File: config.mk
export PLATFORM = ihp-sg13g2
export DESIGN_NAME = image_compressor
export DESIGN_NICKNAME = d
export VERILOG_FILES = /design/src/rtl/compress_pkg.sv /design/src/rtl/block_accum_bank.sv /design/src/rtl/image_compressor.sv
export SDC_FILE = /design/constraint.sdc
export NUM_CORES = 1
export LEC_CHECK = 0
export ABC_AREA = 1
export ABC_CLOCK_PERIOD_IN_PS = 10210
export BUFFER_PORTS_ARGS = -buffer_cell sg13g2_buf_2
export CAP_MARGIN = 20
export CORE_ASPECT_RATIO = 1.1
export CORE_MARGIN = 20
export CORE_UTILIZATION = 37
export CTS_CLUSTER_DIAMETER = 120
export CTS_CLUSTER_SIZE = 5
export DETAILED_ROUTE_END_ITERATION = 10
export SETUP_SLACK_MARGIN = 0.4
export SYNTH_ARGS = -nofsm -noshare
export SYNTH_HDL_FRONTEND = slang
export SYNTH_SLANG_ARGS = --single-unit
File: constraint.sdc
create_clock -name clk -period 10.21 [get_ports clk]
set_clock_uncertainty 0.2 [all_clocks]
set_input_delay 1.5315 -clock clk [delete_from_list [all_inputs] [get_ports clk]]
set_output_delay 1.5315 -clock clk [all_outputs]
set_load 0.01 [all_outputs]
File: src/rtl/compress_pkg.sv
// Shared parameters, FSM state type and pixel scaling for the canvas compressor.
package compress_pkg;

  localparam int unsigned SRC_DIM = 224;
  localparam int unsigned BLK     = 8;
  localparam int unsigned DST_DIM = 28;
  localparam int unsigned CMP_AW  = 10;
  localparam int unsigned THRESH  = 128;
  localparam int unsigned COORD_W = 8;
  localparam int unsigned IDX_W   = 5;
  localparam int unsigned CNT_W   = 7;
  localparam int unsigned PIX_W   = 8;

  typedef enum logic [1:0] {IDLE, ACCUM, FINISH} cmp_state_t;

  // Ink count (0..64) times four, saturated to 8 bits so a full block reads 255.
  function automatic logic [PIX_W-1:0] scale_sat(input logic [CNT_W-1:0] count);
    logic [CNT_W+1:0] v;
    v = {count, 2'b00};
    return (v > (CNT_W+2)'(255)) ? 8'hFF : v[PIX_W-1:0];
  endfunction

endpackage

File: src/rtl/block_accum_bank.sv
// One ink counter per output column; a capture reads the sum including the current pixel and clears.
module block_accum_bank
  import compress_pkg::*;
(
  input  logic             clk,
  input  logic             rst,
  input  logic             add_en,
  input  logic [IDX_W-1:0] idx,
  input  logic             add_bit,
  input  logic             cap_en,
  input  logic             clr_all,
  output logic [CNT_W-1:0] sum_c
);

  logic [CNT_W-1:0] acc [DST_DIM];

  assign sum_c = acc[idx] + CNT_W'(add_bit);

  always_ff @(posedge clk or posedge rst) begin
    if (rst) begin
      for (int unsigned i = 0; i < DST_DIM; i++) acc[i] <= '0;
    end else if (clr_all) begin
      for (int unsigned i = 0; i < DST_DIM; i++) acc[i] <= '0;
    end else if (add_en) begin
      acc[idx] <= cap_en ? '0 : sum_c;
    end
  end

endmodule

File: src/rtl/image_compressor.sv
// Raster-scan 8x8 box-sum downsampler from the 224x224 1-bit canvas to a 28x28 8-bit RAM image.
// Define COMPRESS_BINARIZE_EN to write 8'hFF/8'h00 against THRESH instead of grayscale.
module image_compressor
  import compress_pkg::*;
(
  input  logic               clk,
  input  logic               rst,
  input  logic               compress_start,
  input  logic               pix_vld,
  input  logic [COORD_W-1:0] pix_x,
  input  logic [COORD_W-1:0] pix_y,
  input  logic               pix_data,
  output logic               cmp_we,
  output logic [CMP_AW-1:0]  cmp_addr,
  output logic [PIX_W-1:0]   cmp_wdata,
  output logic               busy,
  output logic               done,
  output logic               err
);

  if ((DST_DIM != SRC_DIM / BLK) || (SRC_DIM % BLK != 0)) begin : g_dim_check
    $error("image_compressor: DST_DIM must equal SRC_DIM/BLK with SRC_DIM a multiple of BLK");
  end

  localparam logic [COORD_W-1:0] LAST = COORD_W'(SRC_DIM - 1);

  cmp_state_t         state, state_d;
  logic [COORD_W-1:0] exp_x, exp_y;
  logic               accept_c, bad_c, emit_c;
  logic [IDX_W-1:0]   bx_c, by_c;
  logic [CNT_W-1:0]   sum_c;
  logic [PIX_W-1:0]   scaled_c, wdata_c;
  logic [CMP_AW-1:0]  addr_c;

  assign bx_c   = pix_x[COORD_W-1:3];
  assign by_c   = pix_y[COORD_W-1:3];
  assign emit_c = accept_c && (pix_x[2:0] == 3'b111) && (pix_y[2:0] == 3'b111);
  assign addr_c = CMP_AW'(by_c) * CMP_AW'(DST_DIM) + CMP_AW'(bx_c);

  block_accum_bank u_bank (
    .clk     (clk),
    .rst     (rst),
    .add_en  (accept_c),
    .idx     (bx_c),
    .add_bit (pix_data),
    .cap_en  (emit_c),
    .clr_all (bad_c),
    .sum_c   (sum_c)
  );

  always_comb begin
    scaled_c = scale_sat(sum_c);
`ifdef COMPRESS_BINARIZE_EN
    wdata_c  = (scaled_c >= PIX_W'(THRESH)) ? 8'hFF : 8'h00;
`else
    wdata_c  = scaled_c;
`endif
  end

  always_ff @(posedge clk or posedge rst) begin
    if (rst) state <= IDLE;
    else     state <= state_d;
  end

  // Start detection and scan-order checking; a wrong coordinate aborts the scan.
  always_comb begin
    state_d  = state;
    accept_c = 1'b0;
    bad_c    = 1'b0;
    unique case (state)
      IDLE: begin
        if (compress_start && pix_vld && (pix_x == '0) && (pix_y == '0)) begin
          accept_c = 1'b1;
          state_d  = ACCUM;
        end
      end
      ACCUM: begin
        if (pix_vld) begin
          if ((pix_x == exp_x) && (pix_y == exp_y)) begin
            accept_c = 1'b1;
            if ((pix_x == LAST) && (pix_y == LAST)) state_d = FINISH;
          end else begin
            bad_c   = 1'b1;
            state_d = IDLE;
          end
        end
      end
      FINISH:  state_d = IDLE;
      default: state_d = IDLE;
    endcase
  end

  // Expected raster position, plus the one-cycle write stage and status flags.
  always_ff @(posedge clk or posedge rst) begin
    if (rst) begin
      exp_x     <= '0;
      exp_y     <= '0;
      cmp_we    <= 1'b0;
      cmp_addr  <= '0;
      cmp_wdata <= '0;
      busy      <= 1'b0;
      done      <= 1'b0;
      err       <= 1'b0;
    end else begin
      if (state_d == IDLE) begin
        exp_x <= '0;
        exp_y <= '0;
      end else if (accept_c) begin
        exp_x <= (pix_x == LAST) ? '0 : pix_x + COORD_W'(1);
        exp_y <= (pix_x == LAST) ? pix_y + COORD_W'(1) : pix_y;
      end
      cmp_we <= emit_c;
      if (emit_c) begin
        cmp_addr  <= addr_c;
        cmp_wdata <= wdata_c;
      end
      busy <= (state_d != IDLE);
      done <= (state_d == FINISH);
      err  <= bad_c;
    end
  end

endmodule

==> impl_metrics.json <==
{
  "status": "completed",
  "cp_top_family": "simple AND/OR/NAND/NOR gates",
  "dr_wl_metal4_um": 2442,
  "cts_setup_buffers": 0,
  "r2r_start": "exp_y[4]$_DFFE_PP0P_",
  "max-slew-margin-rel_pct": 73.45,
  "wl_metal3_um": 21870,
  "hold_depth": 2,
  "grt-ovfl-total": 0,
  "cts_tree": "done",
  "grt_pass1_wl_um": 73350,
  "dieHeight_um": 293.7,
  "drtPass1Iterations": 4,
  "total_leakage_power_nw": 2224,
  "cp-end-kind": "flip-flop",
  "ys_types": 32,
  "drc_errors": 0,
  "avgSynthCellArea_um2": 15.77,
  "setup_viol": 0,
  "fin_setup_tns_ns": 0,
  "vias": 10330,
  "r2r_cells": 11,
  "clockBufferDepth": 3,
  "grt_pass1_vias": 10320,
  "hold_viol": 0,
  "drt_iter0_markers": 582,
  "syn_area_um2": 21650,
  "max_clock_freq_ghz": 0.2198,
  "slew_violations": 0,
  "finalWirelength_um": 47880,
  "postRouteAntennaNets": 0,
  "cts_buffers": 56,
  "core_area_um2": 57480,
  "antenna_cells": 0,
  "slowest_delay_ns": 0.27,
  "cap_violations": 0,
  "wire_per_inst_um": 32.13,
  "io_buffers": 42,
  "antenna_found_initial": 0,
  "start_kind": "input pin",
  "min_path_type": "reg2reg",
  "critPathRequiredTime_ns": 10.21,
  "initial_utilization_pct": 37.67,
  "htreeDepth": 3,
  "path_common_cell": "buf_1",
  "fin_crit_sh_pct": 44.56,
  "fp.dieArea_um2": 79490,
  "worstPathCellList": "buf_2 > buf_1 > inv_4 > nor2_2 > buf_1 > buf_1 > buf_1 > nand2_1 > nand2_1 > nor2_1 > nor2_1 > nor2_1 > nand2_2 > nor2_2 > nor2b_2 > nand3_1 > nor3_2 > nand3_1 > nand2_2 > buf_1 > buf_1 > nand3_1 > nand2_1",
  "synth_top_area_share_pct": 52.95,
  "min_period_ns": 4.550,
  "timing.rr.end": "u_bank.acc[106]$_DFFE_PP0P_",
  "min_to": "cmp_addr[7]$_DFFE_PP0P_",
  "min_from": "cmp_addr[7]$_DFFE_PP0P_",
  "cts-root-buf": "buf_8",
  "final_common_cell": "nand2_1",
  "drive_above_1_share_pct": 8.792,
  "synthTopCellsByArea": "dfrbpq_1 (53%), nand2_1 (12%), o21ai_1 (8.3%), a22oi_1 (4.3%), nand3_1 (3.6%)",
  "critPathMaxFanout": 8,
  "layoutNonFillerInstCount": 1490,
  "ys_warn_count": 1,
  "grt_max_degree": 9,
  "track_usage_pct": 7.880,
  "fill_cells": 3490,
  "num_rows": 66,
  "p_per_area_nw_per_um2": 98.69,
  "cts-resized-gates": 0,
  "cp.depth": 23,
  "cp_slowest_cell": "nand3_1",
  "path_class": "in2reg",
  "avgViaCountPerCell": 6.932,
  "ys_seq_elements": 234,
  "final_nets": 1511,
  "synthesis.nets": 1394,
  "clkSinkCount": 234,
  "dp.cells": 1432,
  "synth_cells": 1373,
  "rrSetupSlack_ns": 7.58,
  "dpl.hpwl_um": 36160,
  "ys_seq_area_share_pct": 52.95,
  "yosys.area.top_type": "dfrbpq_1",
  "arrival_ns": 4.55,
  "worstMarginPinSlew_ns": 0.6657,
  "die_width_um": 270.6,
  "ir_drop_mv": 5.549,
  "wl_metal2_um": 23480,
  "gp_congestion": 0.4737,
  "final_cell_mix": "nand2_1 (367), dfrbpq_1 (234), o21ai_1 (198), buf_1 (123), nor2_1 (95)",
  "hold_buffers": 0,
  "whs_ns": 0.08464,
  "clock_latency_ns": 0.32,
  "n_tap_cell": 0,
  "top_level_ports": 43,
  "rsz0062_at_grt": "no",
  "drv_fanout": 0,
  "clkTransAtPathRegs_ns": 0.02,
  "timing.critical_path.buf_inv": 8,
  "area_growth_pct": 10.87
}
[cell usage after synthesis]
master and count:
dfrbpq_1 234, inv_2 2, nor2b_1 14, or2_1 2
nand3_1 87, a21oi_1 30, buf_16 1, nand2b_1 3
buf_1 36, buf_2 27, xnor2_1 22, inv_8 1
nor3_2 3, nor2_2 7, inv_1 42, nand4_1 7
and3_1 1, nor2_1 95, and2_1 2, buf_4 25
nand2_2 11, a221oi_1 2, buf_8 17, a21o_1 8
xor2_1 13, o21ai_1 198, nor4_1 8, inv_4 7
nand2_1 367, nor2b_2 1, nor3_1 15, a22oi_1 85
[cell type report]
class / count / area [µm²] / share of cell area (%)
inverter: 52 / 337.5 / 1.406
timing repair buffer: 165 / 1274 / 5.306
clock buffer: 57 / 2390 / 9.955
multi-input combinational: 981 / 8535 / 35.56
clock inverter: 1 / 5.443 / 0.02268
sequential: 234 / 11460 / 47.76
[registers in the layout, indices dropped and copies added (netlist names)]
register,count
u_bank.acc,196
cmp_addr,10
exp_x,8
exp_y,8
cmp_wdata,7
busy,1
cmp_we,1
done,1
err,1
state,1
[worst max path at each step]
stage | startpoint | to | slack [ns]
after CTS | pix_x[4] | u_bank.acc[90]$_DFFE_PP0P_ | 5.75
after detailed placement | pix_x[4] | u_bank.acc[146]$_DFFE_PP0P_ | 5.41
final | pix_x[3] | u_bank.acc[111]$_DFFE_PP0P_ | 5.66
after floorplan | rst | busy$_DFF_PP0_ | 4.31
after global routing | pix_x[4] | u_bank.acc[167]$_DFFE_PP0P_ | 5.40
after global placement | pix_x[4] | u_bank.acc[160]$_DFFE_PP0P_ | 5.45
[report_power, final]
| group | total (W) | switching [W] | internal, W |
|---|---|---|---|
| clock network | 0.00107 | 0.000322 | 0.000742 |
| registers | 0.00124 | 0.000000000583 | 0.00124 |
| logic | 0.0000609 | 0.0000457 | 0.0000151 |
[kinds of logic (layout without fill, tap and decap cells)]
| kind of cell | after synthesis | in the layout | share of synthesized area, % |
|---|---|---|---|
| and+or+nand+nor | 623 | 623 | 22.65 |
| AOI/OAI and AO/OA | 323 | 323 | 14.42 |
| DFF | 234 | 234 | 52.95 |
| buffers and inverters | 158 | 275 | 7.635 |
| xor gates and xnor gates | 35 | 35 | 2.347 |
[through the flow]
step	worst slack [ns]	utilization [%]	instance area, µm²	total power, W
after floorplan	4.313	-	21650	0.001308
after global placement	5.448	37.59	21610	0.001311
after detailed placement	5.406	37.59	21610	0.001312
after CTS	5.752	41.76	24000	0.002368
after global routing	5.396	41.76	24000	0.002408
final	5.660	41.76	24000	0.002369
[routing by layer]
layer | up-vias | global-route usage [%] | share of wire (%)
Metal1 | 5027 | - | -
Metal2 | 4933 | 19.53 | 49
Metal3 | 362 | 12.59 | 46
Metal4 | 7 | 0.1202 | 5.1
Metal5 | - | 0.02600 | 0.18
[worst min-delay path: cells and delay by family (launching register included)]
family	cells	cell delay, ns
flip-flops	1	0.17
AND/OR/NAND/NOR	1	0.04
AO/OA/AOI/OAI	1	0.04
(Power assumes the default switching activity.)
